===== config.mk =====
export PLATFORM = ihp-sg13g2
export DESIGN_NAME = afe_ro_buffer_flat
export DESIGN_NICKNAME = d
export VERILOG_FILES = /design/src/rtl/afe_ro_buffer_if.sv /design/src/rtl/afe_ro_buffer.sv /design/src/flat_wrapper.sv
export SDC_FILE = /design/constraint.sdc
export NUM_CORES = 1
export LEC_CHECK = 0
export ABC_AREA = 0
export CAP_MARGIN = 20
export CORE_MARGIN = 24
export CORE_UTILIZATION = 40
export CTS_BUF_LIST = sg13g2_buf_8 sg13g2_buf_16
export CTS_CLUSTER_DIAMETER = 120
export DETAILED_ROUTE_END_ITERATION = 10
export DONT_BUFFER_PORTS = 1
export GPL_TIMING_DRIVEN = 0
export PLACE_DENSITY_LB_ADDON = 0.08
export RECOVER_POWER = 50
export SYNTH_ARGS = -nofsm -noshare
export SYNTH_HDL_FRONTEND = slang
export SYNTH_SLANG_ARGS = --single-unit
export TNS_END_PERCENT = 10

===== constraint.sdc =====
create_clock -name clk_i -period 3.7 [get_ports clk_i]
set_clock_uncertainty 0.15 [all_clocks]
set_input_delay 0.555 -clock clk_i [delete_from_list [all_inputs] [get_ports clk_i]]
set_output_delay 0.555 -clock clk_i [all_outputs]
set_load 0.005 [all_outputs]

===== src/rtl/afe_ro_buffer_if.sv =====
// Readout handshake between the AFE sample buffer and the uDMA write side.
// The buffer is the responder (slave); the uDMA side is the master.
interface afe_ro_buffer_if #(
  parameter int DW = 32,
  parameter int AW = 12
);
  logic          ro_valid;
  logic          ro_buf_ce;
  logic          ro_vtransfer;
  logic [DW-1:0] ro_rdata;
  logic [AW-1:0] ro_raddr;

  modport slave (
    output ro_valid,
    output ro_rdata,
    output ro_raddr,
    input  ro_buf_ce,
    input  ro_vtransfer
  );

  modport master (
    input  ro_valid,
    input  ro_rdata,
    input  ro_raddr,
    output ro_buf_ce,
    output ro_vtransfer
  );
endinterface


===== src/rtl/afe_ro_buffer.sv =====
// AFE readout sample FIFO with ring-address tagging.
// Non-stalling source: a push into a full FIFO is dropped and flagged.
module afe_ro_buffer #(
  parameter int L2_DATA_WIDTH  = 32,
  parameter int L2_AWIDTH_NOAL = 12,
  parameter int FIFO_DEPTH     = 8
) (
  input  logic                          clk_i,
  input  logic                          rst_i,
  input  logic                          cfg_en_i,
  input  logic                          cfg_clr_i,
  input  logic [L2_AWIDTH_NOAL-1:0]     cfg_base_i,
  input  logic [L2_AWIDTH_NOAL-1:0]     cfg_size_i,
  input  logic                          smp_valid_i,
  input  logic [L2_DATA_WIDTH-1:0]      smp_data_i,
  afe_ro_buffer_if.slave                ro,
  output logic                          ovf_o,
  output logic [$clog2(FIFO_DEPTH):0]   fill_o
);
  localparam int DW    = L2_DATA_WIDTH;
  localparam int AW    = L2_AWIDTH_NOAL;
  localparam int PW    = $clog2(FIFO_DEPTH);
  localparam int BYTES = DW / 8;

  logic [DW-1:0] r_mem_d [FIFO_DEPTH];
  logic [AW-1:0] r_mem_a [FIFO_DEPTH];
  logic [PW-1:0] r_wptr;
  logic [PW-1:0] r_rptr;
  logic [PW:0]   r_fill;
  logic [AW-1:0] r_off;
  logic          r_ovf;
  logic          r_valid;
  logic [DW-1:0] r_rdata;
  logic [AW-1:0] r_raddr;

  logic          w_req;
  logic          w_full;
  logic          w_pop;
  logic          w_push;
  logic          w_drop;
  logic [AW:0]   w_off_inc;
  logic [AW-1:0] w_off_nxt;
  logic [PW:0]   w_fill_nxt;
  logic [AW-1:0] w_tag;

  assign w_req  = smp_valid_i & cfg_en_i;
  assign w_full = (r_fill == (PW+1)'(FIFO_DEPTH));
  assign w_pop  = ro.ro_vtransfer & (r_fill != '0);
  assign w_push = w_req & (~w_full | w_pop);
  assign w_drop = w_req & w_full & ~w_pop;
  assign w_tag  = cfg_base_i + r_off;

  // One extra bit so offset+BYTES cannot wrap before the size compare
  always_comb begin
    w_off_inc = {1'b0, r_off} + (AW+1)'(BYTES);
    w_off_nxt = w_off_inc[AW-1:0];
    if (w_off_inc >= {1'b0, cfg_size_i})
      w_off_nxt = '0;
  end

  always_comb begin
    w_fill_nxt = r_fill;
    if (w_push & ~w_pop)
      w_fill_nxt = r_fill + (PW+1)'(1);
    else if (w_pop & ~w_push)
      w_fill_nxt = r_fill - (PW+1)'(1);
  end

  always_ff @(posedge clk_i) begin
    if (rst_i) begin
      for (int i = 0; i < FIFO_DEPTH; i++) begin
        r_mem_d[i] <= '0;
        r_mem_a[i] <= '0;
      end
    end else if (w_push & ~cfg_clr_i) begin
      r_mem_d[r_wptr] <= smp_data_i;
      r_mem_a[r_wptr] <= w_tag;
    end
  end

  always_ff @(posedge clk_i) begin
    if (rst_i) begin
      r_wptr  <= '0;
      r_rptr  <= '0;
      r_fill  <= '0;
      r_off   <= '0;
      r_ovf   <= 1'b0;
      r_valid <= 1'b0;
      r_rdata <= '0;
      r_raddr <= '0;
    end else if (cfg_clr_i) begin
      r_wptr  <= '0;
      r_rptr  <= '0;
      r_fill  <= '0;
      r_off   <= '0;
      r_ovf   <= 1'b0;
      r_valid <= 1'b0;
    end else begin
      if (w_push) begin
        r_wptr <= r_wptr + PW'(1);
        r_off  <= w_off_nxt;
      end
      if (w_pop)
        r_rptr <= r_rptr + PW'(1);
      if (w_drop)
        r_ovf <= 1'b1;
      r_fill  <= w_fill_nxt;
      r_valid <= (w_fill_nxt != '0);
      // Reload reads the pre-pop head, so ce+vtransfer re-reads it
      if (ro.ro_buf_ce) begin
        r_rdata <= r_mem_d[r_rptr];
        r_raddr <= r_mem_a[r_rptr];
      end
    end
  end

  assign ro.ro_valid = r_valid;
  assign ro.ro_rdata = r_rdata;
  assign ro.ro_raddr = r_raddr;
  assign ovf_o       = r_ovf;
  assign fill_o      = r_fill;
endmodule


===== src/flat_wrapper.sv =====
// flat-port wrapper written by rule: the top's interface ports become plain ports
module afe_ro_buffer_flat 
#(
  parameter int L2_DATA_WIDTH  = 32,
  parameter int L2_AWIDTH_NOAL = 12,
  parameter int FIFO_DEPTH     = 8
)
  (clk_i, rst_i, cfg_en_i, cfg_clr_i, cfg_base_i, cfg_size_i, smp_valid_i, smp_data_i, ovf_o, fill_o, ro_ro_valid, ro_ro_rdata, ro_ro_raddr, ro_ro_buf_ce, ro_ro_vtransfer);
  afe_ro_buffer_if #(.DW((32)), .AW((12))) ro_i ();
  input  logic clk_i;
  input  logic rst_i;
  input  logic cfg_en_i;
  input  logic cfg_clr_i;
  input  logic [L2_AWIDTH_NOAL-1:0] cfg_base_i;
  input  logic [L2_AWIDTH_NOAL-1:0] cfg_size_i;
  input  logic smp_valid_i;
  input  logic [L2_DATA_WIDTH-1:0] smp_data_i;
  output logic ovf_o;
  output logic [$clog2(FIFO_DEPTH):0] fill_o;
  output wire logic [$bits(ro_i.ro_valid)-1:0] ro_ro_valid;
  output wire logic [$bits(ro_i.ro_rdata)-1:0] ro_ro_rdata;
  output wire logic [$bits(ro_i.ro_raddr)-1:0] ro_ro_raddr;
  input wire logic [$bits(ro_i.ro_buf_ce)-1:0] ro_ro_buf_ce;
  input wire logic [$bits(ro_i.ro_vtransfer)-1:0] ro_ro_vtransfer;
  assign ro_ro_valid = ro_i.ro_valid;
  assign ro_ro_rdata = ro_i.ro_rdata;
  assign ro_ro_raddr = ro_i.ro_raddr;
  assign ro_i.ro_buf_ce = ro_ro_buf_ce;
  assign ro_i.ro_vtransfer = ro_ro_vtransfer;
  afe_ro_buffer #(.L2_DATA_WIDTH(L2_DATA_WIDTH), .L2_AWIDTH_NOAL(L2_AWIDTH_NOAL), .FIFO_DEPTH(FIFO_DEPTH)) u_core (.clk_i(clk_i), .rst_i(rst_i), .cfg_en_i(cfg_en_i), .cfg_clr_i(cfg_clr_i), .cfg_base_i(cfg_base_i), .cfg_size_i(cfg_size_i), .smp_valid_i(smp_valid_i), .smp_data_i(smp_data_i), .ro(ro_i), .ovf_o(ovf_o), .fill_o(fill_o));
endmodule

# Word-level counts from Yosys, hierarchy flattened
# Memory sizes are Yosys's and may differ from the RTL's. A register that Yosys moved wholly into a read port is not among the register bits.
# Index checks and enable logic that the tools add are counted.
[word_totals]
ramBits = 352
rom_bits = 0
register_bits = 24
latch_bits = 0
mem_count = 2
[mem_list]
columns = ["memory", "depth", "word_bits", "read_ports", "rd_clocked_by_memory_dff", "wr", "line_no", "text"]
rows = [
  ["u_core.r_mem_d", 8, 32, 1, 1, 8, "afe_ro_buffer.sv:25", "logic [DW-1:0] r_mem_d [FIFO_DEPTH];"],
  ["u_core.r_mem_a", 8, 12, 1, 1, 8, "afe_ro_buffer.sv:26", "logic [AW-1:0] r_mem_a [FIFO_DEPTH];"],
]
[op_classes]
addsub = 6
reduce_logical = 6
order_cmp = 1
eq_ne = 1
shift = 0
n_div = 0
mux = 14
bitwise_logic = 13
n_mul = 0
[op_table]
columns = ["op", "count"]
rows = [
  ["32-bit 2-to-1 mux", 1],
  ["32-bit OR reduction", 1],
  ["12-bit 2-to-1 mux", 2],
  ["12-bit by 3-bit adder with 13-bit output, second input constant", 1],
  ["13-bit by 12-bit greater-or-equal comparator with 1-bit output", 1],
  ["12-bit adder", 1],
  ["12-bit OR reduction", 1],
  ["1-bit AND", 8],
  ["4-bit 2-to-1 mux", 2],
  ["4-bit nonzero test", 2],
  ["1-bit 2-to-1 mux", 7],
  ["3-bit by 1-bit adder with 3-bit output, second input constant", 2],
  ["3-bit 2-to-1 mux", 2],
  ["4-bit by 1-bit adder with 4-bit output, second input constant", 1],
  ["4-bit equality test, second input constant", 1],
  ["1-bit inverter", 4],
  ["4-bit by 1-bit subtractor with 4-bit output, second input constant", 1],
  ["2-bit AND reduction", 1],
  ["2-bit OR reduction", 1],
  ["1-bit bitwise OR", 1],
]

# Logic depth before layout (Yosys ltp)
# Gate-level depths: netlist (run 1).
[depth]
word_depth = 10
mapped_depth = 12

# Worst setup path after synthesis (run 1)
# OpenSTA, ideal clock, no wires.
[synth_path]
kind = "input-to-reg"
start = "input port cfg_base_i[2]"
end = "memory u_core.r_mem_a[6][11]"
slack_ps = 1747
cell_stages = 12
t_arrival_ps = 1677
setup_time_ps = 126
cell_sequence = "and2_1 -> buf_2 -> a221oi_1 -> buf_1 -> o21ai_1 -> a21o_1 -> nand3_1 -> a221oi_1 -> buf_2 -> buf_8 -> or3_1 -> nand3_1"
[synth_lines]
columns = ["element", "line_no", "text"]
rows = [
  ["start: declaration", "flat_wrapper.sv:14", "input logic [L2_AWIDTH_NOAL-1:0] cfg_base_i;"],
  ["end: declaration", "afe_ro_buffer.sv:26", ""],
]

==> results by group, run 1 <==
Power and ir drop
  – Relative contribution of combinational cells to total power: 0.038
  – Final Power: ~11 mW
  – Power share of the sequential group: 0.584
  – Worst VDD drop: about 0.011 V
  – P_leak: 3470 nW
  – Switching portion of total power: 0.156
  – Net switching power: 1.65 mW
  – Total internal power: around 8.9 mW
  – Cell Pwr Density: approximately 220 mW/mm^2
  – Clk network pwr share: 0.378

Die
  – Total die area: between 0.1 and 0.15 mm^2
  – Overall die height: 364 um
  – Tap cell count: 0
  – Initial core utilization: 0.404
  – Number of top-level pins: between 100 and 150
  – Core outline area: 0.0992 mm^2
  – Num rows: 83
  – Horizontal extent of the die: approximately 360 um

Worst setup path
  – Endpoint class of the critical path: flop
  – Ordered cell list for the critical path: dlygate4sd3_1 -> buf_1 -> or2_1 -> a221oi_1 -> buf_1 -> o21ai_1 -> a21o_1 -> nand3_1 -> a221oi_1 -> buf_1 -> dlygate4sd3_1 -> buf_1 -> or3_1 -> nand3_1
  – Critical path launch point type: flop
  – Highest cell delay on the worst timing path: 0.44 ns
  – CP required: approximately 3.7 ns
  – Critical path peak fanout: 8
  – Start point of the critical path: u_core.r_off[3]
  – Worst-case reg-to-reg path depth: 14
  – Crit path max-delay cell type: dlygate4sd3_1
  – Startpoint of the worst-slack reg-to-reg timing path: u_core.r_off[3]
  – Worst EP arrival: between 2 and 3 ns
  – Crit-path most repeated cell: buf_1
  – Crit Path Class: flop to flop

Clocking
  – H-tree level count: 3
  – Setup Buffers After CTS: 0
  – CTS tree: built
  – Number of buffers created by CTS: 62
  – Skew-Pair Late Insertion Delay: about 0.30 ns
  – CTS root buf: buf_16
  – # resized after CTS: 0
  – Clock input transition at the sequential cells of the worst setup and hold paths: about 0.030 ns
  – Worst-case clock buffer depth: 3
  – Clk sink count: approximately 420
  – Quantity of hold-fixing buffers added after cts: 0

Cells and area
  – Synthesis-to-finish area growth: 17.8%
  – Antenna Cells: 0
  – Final layout net count: approximately 3000
  – Commonest cells after routing, fill and taps aside: dfrbpq_1, tiehi, buf_1
  – Layout fillers: approximately 6000
  – Layout cell share with drive strength beyond 1: 0.0417

Drt
  – # DRC: 0
  – Metal4 Wirelength: between 3000 and 4000 um
  – First-pass DRT Iterations: 5
  – Wire length on Metal3: about 48000 um
  – Wire length reported by the detailed router: approximately 110000 um
  – Starting DRC count in detailed routing: 1066
  – Highest routed metal layer: Metal5
  – Routed length per instance: about 36 um
  – Via/cell ratio: between 6 and 7
  – DRT Metal2 WL: between 50000 and 60000 um
  – Total number of vias: between 15000 and 20000
  – Routed Antenna Nets: 0

Logic synthesis
  – Total number of yosys warnings: 1
  – Largest cells by area after synthesis: dfrbpq_1, o21ai_1, mux4_1, nand2b_1, nand2_1
  – Yosys cell types: 38
  – Post-synthesis instance total: approximately 2300
  – Count of state elements after synthesis: 418
  – Cell area after synthesis: 0.0401 mm^2
  – Average footprint of a synthesized cell: about 17 um^2
  – Top cell type by total area after synthesis: dfrbpq_1
  – Proportion of synthesized chip area in sequential cells: 0.511
  – Synth top area share: 0.511

STA
  – Period utilization: 0.790
  – RSZ-0062 raised after global routing: false
  – Setup TNS: 0 ns
  – Achievable clock frequency: 342 MHz
  – Slew HR: 0.712
  – Shortest clock period the worst path allows after layout: 2.92 ns
  – Hold Vio Cnt, Final: 0
  – Number of max-slew violations in the final report: 0
  – Count of endpoints failing setup in the final report: 0
  – Slew at the pin closest to its max-slew limit: 0.723 ns
  – Pins over their fanout limit: 0

Placed design
  – Detailed-placement wirelength estimate: around 84000 um
  – Weighted congestion reported at the end of routability-driven placement: ~0.5
  – Port Buffer Count: 0

Worst hold path
  – Class of the tightest hold or removal check: flop to flop
  – Min-Delay Path Depth: 2
  – Startpoint of the worst hold path: u_core.r_mem_a[3][7]

Run status
  – Run status: completed

Global route
  – Total routing resource utilization after global routing: 0.103
  – Wire length of the first global-routing pass: approximately 150000 um
  – Via count of the first global-routing pass: 18600
  – Initial antenna violation count: 0
  – Remaining global-route overflow: 0
  – Largest net degree at the start of global routing: 9

Job
  – Max Cap Violations: 0
==> through the flow <==
step / std cells / cell area [um^2] / hold slack (ns) / worst slack, ns / utilization
after CTS: 2977 / 47400 / 0.148 / 0.947 / 0.477
after floorplan: 2734 / 43100 / 0.124 / 1.75 / -
after global routing: 2977 / 47200 / 0.156 / 0.582 / 0.475
after global placement: 2734 / 43100 / 0.136 / 1.35 / 0.434
final: 2977 / 47200 / 0.147 / 0.777 / 0.475
after detailed placement: 2911 / 44400 / 0.139 / 0.569 / 0.447
==> registers in the layout, summed over array words and instances (netlist names) <==
name,cells
u_core.r_mem_d,256
u_core.r_mem_a,96
u_core.ro.ro_rdata,32
u_core.ro.ro_raddr,12
u_core.r_off,10
u_core.fill_o,4
u_core.r_rptr,3
u_core.r_wptr,3
u_core.ovf_o,1
u_core.ro.ro_valid,1
==> Yosys cell counts <==
library cell	number
a21o_1	6
a21oi_1	115
a221oi_1	10
a22oi_1	3
and2_1	14
and3_1	4
and4_1	3
and4_2	2
buf_1	158
buf_16	1
buf_2	94
buf_4	5
buf_8	11
dfrbpq_1	418
inv_1	18
mux2_1	8
mux4_1	88
nand2_1	357
nand2b_1	333
nand3_1	24
nand3b_1	65
nand4_1	12
nor2_1	90
nor2_2	1
nor2b_1	18
nor2b_2	1
nor3_1	15
nor4_1	6
nor4_2	2
o21ai_1	382
or2_1	4
or2_2	1
or3_1	13
or4_1	1
or4_2	2
tiehi	1
xnor2_1	21
xor2_1	10
==> layout make-up <==
cell class / count / area [um^2] / area share
Clock buffer: 66 / 2990 / 0.0635
Timing Repair Buffer: 177 / 1280 / 0.0272
Tie cell: 418 / 3030 / 0.0643
Inverter: 18 / 98.0 / 0.00208
Sequential cell: 418 / 20500 / 0.434
Buffer: 269 / 2210 / 0.0468
Multi-Input combinational cell: 1611 / 17100 / 0.362
==> critical path, delay by kind of cell (launching register included) <==
kind                   cells  cell delay, ns
DFF                        1            0.16
buffers and inverters      6            1.49
AOI/OAI and AO/OA          4            0.51
and+or+nand+nor            4            0.48
==> final timing paths <==
| check | end | slack (ns) |
|---|---|---|
| setup / recovery | u_core.r_mem_a[6][11] | 0.78 |
| hold / removal | u_core.r_mem_a[3][7] | 0.15 |
| setup reg to reg | u_core.r_mem_a[6][11] | 0.78 |
| hold reg to reg | u_core.r_mem_a[3][7] | 0.15 |
==> power groups by stage <==
stage          logic [mW]  clock network (mW)  registers, mW
6_report            0.404                3.99           6.17
5_1_grt             0.443                4.18           6.16
4_1_cts             0.402                4.02           6.17
3_5_place_dp        0.401                   0           6.22
3_3_place_gp        0.374                   0           6.22
2_1_floorplan       0.278                   0           6.21
==> per-layer routing <==
metal,vias up,track usage
Metal1,9171,-
Metal2,8438,0.243
Metal3,408,0.170
Metal4,11,0.00459
Metal5,-,0
==> cells by family after synthesis <==
family,after synthesis,share of synthesized area
and+or+nand+nor,968,0.209
AOI/OAI and AO/OA,516,0.119
DFF,418,0.511
buffers and inverters,287,0.0618
muxes,96,0.0873
xor gates and xnor gates,31,0.0112
other,1,0.000181
Power figures use the tool's default switching activity.
==> run 2, diff against run 1 <==
==> constraint.sdc (replaced) <==
create_clock -name clk_i -period 2.8 [get_ports clk_i]
set_clock_uncertainty 0.15 [all_clocks]
set_input_delay 0.42 -clock clk_i [delete_from_list [all_inputs] [get_ports clk_i]]
set_output_delay 0.42 -clock clk_i [all_outputs]
set_load 0.005 [all_outputs]
==> results by group, run 2 (synthesis gave the netlist of run 1 again) <==
Worst setup path
  – Crit path max-delay cell type: buf_1
  – Critical path launch point type: flop
  – Critical path peak fanout: 8 (unchanged)
  – Highest cell delay on the worst timing path: 0.31 ns (-0.13 ns)
  – Crit Path Class: flop to flop
  – CP required: 2.81 ns (-0.90 ns)
  – Crit-path most repeated cell: buf_1
  – Endpoint class of the critical path: flop
  – Worst EP arrival: 2.58 ns (-0.35 ns)
  – Ordered cell list for the critical path: buf_2 -> buf_1 -> or3_1 -> nor3_1 -> nor4_1 -> buf_1 -> and2_1 -> buf_1 -> buf_1 -> buf_1 -> buf_1 -> o21ai_1

Global route
  – Wire length of the first global-routing pass: 152000 um (unchanged)
  – Total routing resource utilization after global routing: 0.103 (unchanged)
  – Initial antenna violation count: 0 (unchanged)
  – Remaining global-route overflow: 0 (unchanged)
  – Via count of the first global-routing pass: 18600 (unchanged)
  – Largest net degree at the start of global routing: 9 (unchanged)

Placed design
  – Placed inst area: 0.0444 mm^2 (unchanged)
  – Port Buffer Count: 0 (unchanged)
  – Detailed-placement wirelength estimate: 84400 um (unchanged)
  – Weighted congestion reported at the end of routability-driven placement: 0.491 (unchanged)
  – Setup Slack @ Placement: -0.196 ns (-0.765 ns)

STA
  – Slew at the pin closest to its max-slew limit: 0.540 ns (-0.183 ns)
  – Shortest clock period the worst path allows after layout: 2.57 ns (-0.356 ns)
  – Hold Vio Cnt, Final: 0 (unchanged)
  – Period utilization: 0.917 (+0.127)
  – Number of max-slew violations in the final report: 0 (unchanged)
  – Setup TNS: 0 ns (unchanged)
  – Count of endpoints failing setup in the final report: 0 (unchanged)
  – Pins over their fanout limit: 0 (unchanged)
  – RSZ-0062 raised after global routing: false
  – Slew HR: 0.784 (+0.0729)
  – Achievable clock frequency: 390 MHz (+14%)
  – Worst setup margin: 0.233 ns (-0.544 ns)

Clocking
  – CTS tree: built
  – Worst-case clock buffer depth: 3 (unchanged)
  – Clock input transition at the sequential cells of the worst setup and hold paths: 0.03 ns (about the same)
  – CTS root buf: buf_16
  – Number of buffers created by CTS: 62 (unchanged)
  – H-tree level count: 3 (unchanged)
  – Clk sink count: 418 (unchanged)
  – Skew-Pair Late Insertion Delay: 0.30 ns (about the same)

Die
  – Num rows: 83 (unchanged)
  – Horizontal extent of the die: 364 um (unchanged)
  – Tap cell count: 0 (unchanged)
  – Number of top-level pins: 113 (unchanged)
  – Total die area: 0.133 mm^2 (unchanged)
  – Core outline area: 0.0992 mm^2 (unchanged)
  – Initial core utilization: 0.404 (unchanged)
  – Overall die height: 364 um (unchanged)

Power and ir drop
  – Cell Pwr Density: 296 mW/mm^2 (+32%)
  – P_leak: 3470 nW (about the same)
  – Total internal power: 11.8 mW (+32%)
  – Worst VDD drop: 0.0145 V (+32%)
  – Power share of the sequential group: 0.584 (about the same)
  – Relative contribution of combinational cells to total power: 0.038 (about the same)
  – Switching portion of total power: 0.157 (+0.000374)
  – Clk network pwr share: 0.378 (about the same)
  – Net switching power: 2.19 mW (+32%)
  – Final Power: 14.0 mW (+32%)

Cells and area
  – Final layout net count: 3038 (unchanged)
  – Layout cell share with drive strength beyond 1: 0.0457 (+0.00403)
  – Synthesis-to-finish area growth: 17.7% (about the same)
  – Commonest cells after routing, fill and taps aside: dfrbpq_1, tiehi, buf_1
  – Layout fillers: 5830 (+0.017%)
  – Share of the core filled with cells in the final layout: 0.475 (about the same)
  – Antenna Cells: 0 (unchanged)
  – Final Cell Area: 0.0472 mm^2 (about the same)
  – Largest register by flop count: u_core.r_mem_d
  – Max reg flops: 256 (unchanged)

Drt
  – First-pass DRT Iterations: 5 (unchanged)
  – Via/cell ratio: 6.07 (+0.27%)
  – Routed Antenna Nets: 0 (unchanged)
  – Total number of vias: 18100 (+0.27%)
  – # DRC: 0 (unchanged)
  – Routed length per instance: 35.7 um (about the same)
  – Starting DRC count in detailed routing: 1015 (-4.8%)
  – Wire length reported by the detailed router: 106000 um (about the same)

Job
  – Max Cap Violations: 0 (unchanged)

Run status
  – Run status: completed

Worst hold path
  – Class of the tightest hold or removal check: flop to flop
-- run 2: cell count changes in the layout (fill, tap and decap cells not counted), sizes merged --
| cell | previous run | this run |
|---|---|---|
| dlygate4sd3 | 2 | 0 |
| dlygate4sd2 | 0 | 2 |
-- run 2: per-stage QoR --
step	cells	hold WS, ns
after floorplan	2734	0.124
after global placement	2734	0.136
after detailed placement	2911	0.139
after CTS	2977	0.148
after global routing	2977	0.156
final	2977	0.147
-- run 2: path summary, 6_finish.rpt --
check | startpoint | endpoint | slack [ns] | cells past startpoint
max | u_core.fill_o[1] | u_core.r_mem_d[2][10] | 0.23 | 12
min | u_core.r_mem_a[3][7] | u_core.r_mem_a[3][7] | 0.15 | 2
max reg2reg | u_core.fill_o[1] | u_core.r_mem_d[2][10] | 0.23 | 12
min reg2reg | u_core.r_mem_a[3][7] | u_core.r_mem_a[3][7] | 0.15 | 2
-- run 2: layout make-up --
| cell class | count | area (um^2) | share of cell area |
|---|---|---|---|
| sequential | 418 | 20500 | 0.434 |
| clock buffer | 66 | 2990 | 0.0635 |
| timing repair buffer | 177 | 1290 | 0.0274 |
| multi-input combinational | 1611 | 17100 | 0.362 |
| tie | 418 | 3030 | 0.0643 |
| buffer | 269 | 2180 | 0.0461 |
| inverter | 18 | 98.0 | 0.00208 |
-- run 2: what timing repair did --
item / in CTS / in global routing
hold buffers: 0 / 0
resized for setup: 0 / 3
setup buffers: 0 / 0
endpoints found under the setup margin: 0 / 28
-- run 2: per-layer routing --
metal	part of all wire	GRT usage	wire, um	up-vias
Metal5	0.00040	0	43	-
Metal4	0.039	0.00459	4160	7
Metal3	0.45	0.170	48300	442
Metal2	0.51	0.243	53700	8462
Metal1	-	-	-	9165
-- run 2: power by group through the flow --
stage                     clock network, mW  logic, mW  registers [mW]
final                                  5.28      0.530            8.15
after global routing                   5.53      0.583            8.15
after CTS                              5.31      0.531            8.15
after detailed placement                  0      0.529            8.22
after global placement                    0      0.494            8.21
after floorplan                           0      0.368            8.21
-- run 2: critical path, delay by kind of cell, from the launching register on --
family	cells	cell delay, ns
DFF	1	0.20
AOI/OAI and AO/OA	1	0.13
and+or+nand+nor	4	0.50
buffers and inverters	7	1.45
==> run 3, diff against run 2 <==
--- a/config.mk
+++ b/config.mk
@@ -9,7 +9,7 @@
 export CAP_MARGIN = 20
 export CORE_MARGIN = 24
 export CORE_UTILIZATION = 40
-export CTS_BUF_LIST = sg13g2_buf_8 sg13g2_buf_16
+export CTS_BUF_LIST = sg13g2_buf_8
 export CTS_CLUSTER_DIAMETER = 120
 export DETAILED_ROUTE_END_ITERATION = 10
 export DONT_BUFFER_PORTS = 1
==> results by group, run 3 (synthesis gave the netlist of run 1 again) <==
STA
  – Worst setup margin: 0.249 ns (+0.0160 ns)
  – Number of max-slew violations in the final report: 0 (unchanged)
  – Shortest clock period the worst path allows after layout: 2.55 ns (-0.0160 ns)
  – Hold Vio Cnt, Final: 0 (unchanged)
  – Slew HR: 0.777 (-0.00776)
  – Count of endpoints failing setup in the final report: 0 (unchanged)
  – Pins over their fanout limit: 0 (unchanged)
  – Slew at the pin closest to its max-slew limit: 0.560 ns (+0.0195 ns)
  – RSZ-0062 raised after global routing: false
  – Period utilization: 0.911 (-0.00572)
  – Achievable clock frequency: 392 MHz (+0.63%)

Worst setup path
  – Crit-path most repeated cell: buf_1
  – Worst EP arrival: 2.62 ns (+0.04 ns)
  – Kind of cell adding the most delay to the critical path: buffers and inverters
  – Worst-case reg-to-reg path depth: 12 (unchanged)
  – Crit Path Class: flop to flop
  – Sum of buffers and inverters on the critical path: 7 (unchanged)
  – Ordered cell list for the critical path: buf_2 -> buf_1 -> or3_1 -> nor3_1 -> nor4_1 -> buf_1 -> and2_1 -> buf_1 -> buf_1 -> buf_1 -> buf_1 -> o21ai_1
  – Critical path peak fanout: 8 (unchanged)
  – Crit path max-delay cell type: buf_1
  – Levels on crit path: 12 (unchanged)
  – Endpoint class of the critical path: flop
  – Highest cell delay on the worst timing path: 0.31 ns (about the same)
  – CP required: 2.87 ns (+0.06 ns)
  – Critical path launch point type: flop

Die
  – Tap cell count: 0 (unchanged)
  – Number of top-level pins: 113 (unchanged)
  – Core outline area: 0.0992 mm^2 (unchanged)
  – Num rows: 83 (unchanged)
  – Overall die height: 364 um (unchanged)
  – Total die area: 0.133 mm^2 (unchanged)
  – Initial core utilization: 0.404 (unchanged)
  – Horizontal extent of the die: 364 um (unchanged)

Drt
  – Wire length reported by the detailed router: 106000 um (+0.12%)
  – # DRC: 0 (unchanged)
  – First-pass DRT Iterations: 4 (-1)
  – Total number of vias: 18200 (+0.65%)
  – Starting DRC count in detailed routing: 1007 (-0.79%)
  – Via/cell ratio: 6.11 (+0.65%)
  – Routed Antenna Nets: 0 (unchanged)
  – Routed length per instance: 35.7 um (+0.12%)

Worst hold path
  – Class of the tightest hold or removal check: flop to flop
  – Min-Delay Path Depth: 2 (unchanged)

Power and ir drop
  – Total internal power: 10.0 mW (-15%)
  – Relative contribution of combinational cells to total power: 0.045 (+0.007)
  – Switching portion of total power: 0.161 (+0.00442)
  – Power share of the sequential group: 0.679 (+0.095)
  – Cell Pwr Density: 262 mW/mm^2 (-12%)
  – Worst VDD drop: 0.0108 V (-26%)
  – P_leak: 3520 nW (+1.3%)
  – Net switching power: 1.93 mW (-12%)
  – Clk network pwr share: 0.276 (-0.102)
  – Final Power: 12.0 mW (-14%)

Job
  – Max Cap Violations: 0 (unchanged)

Clocking
  – Skew-Pair Late Insertion Delay: 0.35 ns (+0.05 ns)
  – Clock input transition at the sequential cells of the worst setup and hold paths: 0.04 ns (about the same)
  – CTS root buf: buf_8
  – Clk sink count: 418 (unchanged)
  – Worst-case clock buffer depth: 3 (unchanged)
  – Number of buffers created by CTS: 62 (unchanged)
  – CTS tree: built
  – Quantity of hold-fixing buffers added after cts: 0 (unchanged)
  – H-tree level count: 3 (unchanged)

Global route
  – Total routing resource utilization after global routing: 0.103 (+0.000184)
  – Via count of the first global-routing pass: 18500 (-0.26%)
  – Largest net degree at the start of global routing: 9 (unchanged)
  – Initial antenna violation count: 0 (unchanged)
  – Wire length of the first global-routing pass: 152000 um (about the same)
  – Remaining global-route overflow: 0 (unchanged)

Placed design
  – Detailed-placement wirelength estimate: 84400 um (unchanged)
  – Port Buffer Count: 0 (unchanged)
  – Weighted congestion reported at the end of routability-driven placement: 0.491 (unchanged)
  – Setup Slack @ Placement: -0.196 ns (unchanged)

Cells and area
  – Synthesis-to-finish area growth: 14.3%
  – Final layout net count: 3038 (unchanged)
  – Commonest cells after routing, fill and taps aside: dfrbpq_1, tiehi, buf_1
  – Antenna Cells: 0 (unchanged)
  – Multi-input logic area: 0.0171 mm^2 (unchanged)
  – Largest register by flop count: u_core.r_mem_d
  – Max reg flops: 256 (unchanged)
  – Area taken by flip-flops and latches: 0.0205 mm^2 (unchanged)
  – Layout fillers: 5928 (+1.7%)
  – Layout cell share with drive strength beyond 1: 0.0457 (unchanged)

Run status
  – Run status: completed
## run 3: changes by cell type in the layout (fill, tap and decap cells not counted), sizes merged
| cell | before | now |
|---|---|---|
| dlygate4sd2 | 2 | 1 |
| inv | 18 | 19 |
## run 3: power groups by stage
stage          clock network [mW]  logic, mW  registers (mW)
2_1_floorplan                   0      0.368            8.21
3_3_place_gp                    0      0.494            8.21
3_5_place_dp                    0      0.529            8.22
4_1_cts                      3.33      0.531            8.13
5_1_grt                      3.55      0.585            8.12
6_report                     3.31      0.534            8.13
## run 3: stage by stage
| step | setup TNS, ns | cells | cell area, um^2 | hold WS (ns) | util |
|---|---|---|---|---|---|
| detailed placement | -4.52 | 2911 | 44400 | 0.139 | 0.447 |
| CTS | 0 | 2977 | 45900 | 0.139 | 0.463 |
| finish | 0 | 2977 | 45800 | 0.149 | 0.461 |
| floorplan | 0 | 2734 | 43100 | 0.124 | - |
| global route | 0 | 2977 | 45800 | 0.125 | 0.461 |
| global placement | 0 | 2734 | 43100 | 0.136 | 0.434 |
## run 3: worst paths after layout
path	slack, ns	end	from
setup / recovery	0.25	u_core.r_mem_d[2][10]	u_core.fill_o[1]
hold / removal	0.15	u_core.r_mem_a[3][7]	u_core.r_mem_a[3][7]
setup reg to reg	0.25	u_core.r_mem_d[2][10]	u_core.fill_o[1]
hold reg to reg	0.15	u_core.r_mem_a[3][7]	u_core.r_mem_a[3][7]
## run 3: layout make-up
cell class / instances / share of cell area
Sequential cell: 418 / 0.447
Multi-Input combinational cell: 1611 / 0.374
Tie cell: 418 / 0.0663
Buffer: 269 / 0.0485
Clock buffer: 65 / 0.0335
Timing Repair Buffer: 177 / 0.0282
Inverter: 18 / 0.00214
Clock inverter: 1 / 0.000396
## run 3: repair_timing
| item | 4_1_cts | 5_1_grt |
|---|---|---|
| setup buffers | 0 | 0 |
| endpoints found under the hold margin | 0 | 0 |
| resized for setup | 0 | 3 |
| setup endpoints to repair | 0 | 25 |
## run 3: tightest hold or removal path, delay by kind of cell, from the launching register on
| kind | cells | cell delay [ns] |
|---|---|---|
| AO/OA/AOI/OAI | 1 | 0.04 |
| flip-flops | 1 | 0.18 |
| AND/OR/NAND/NOR | 1 | 0.05 |
## run 3: layer usage
| layer | vias to the layer above | global-route usage | wire [um] |
|---|---|---|---|
| Metal1 | 9161 | - | - |
| Metal2 | 8553 | 0.245 | 54100 |
| Metal3 | 469 | 0.170 | 48200 |
| Metal4 | 10 | 0.00392 | 3920 |
| Metal5 | - | 0 | 74 |
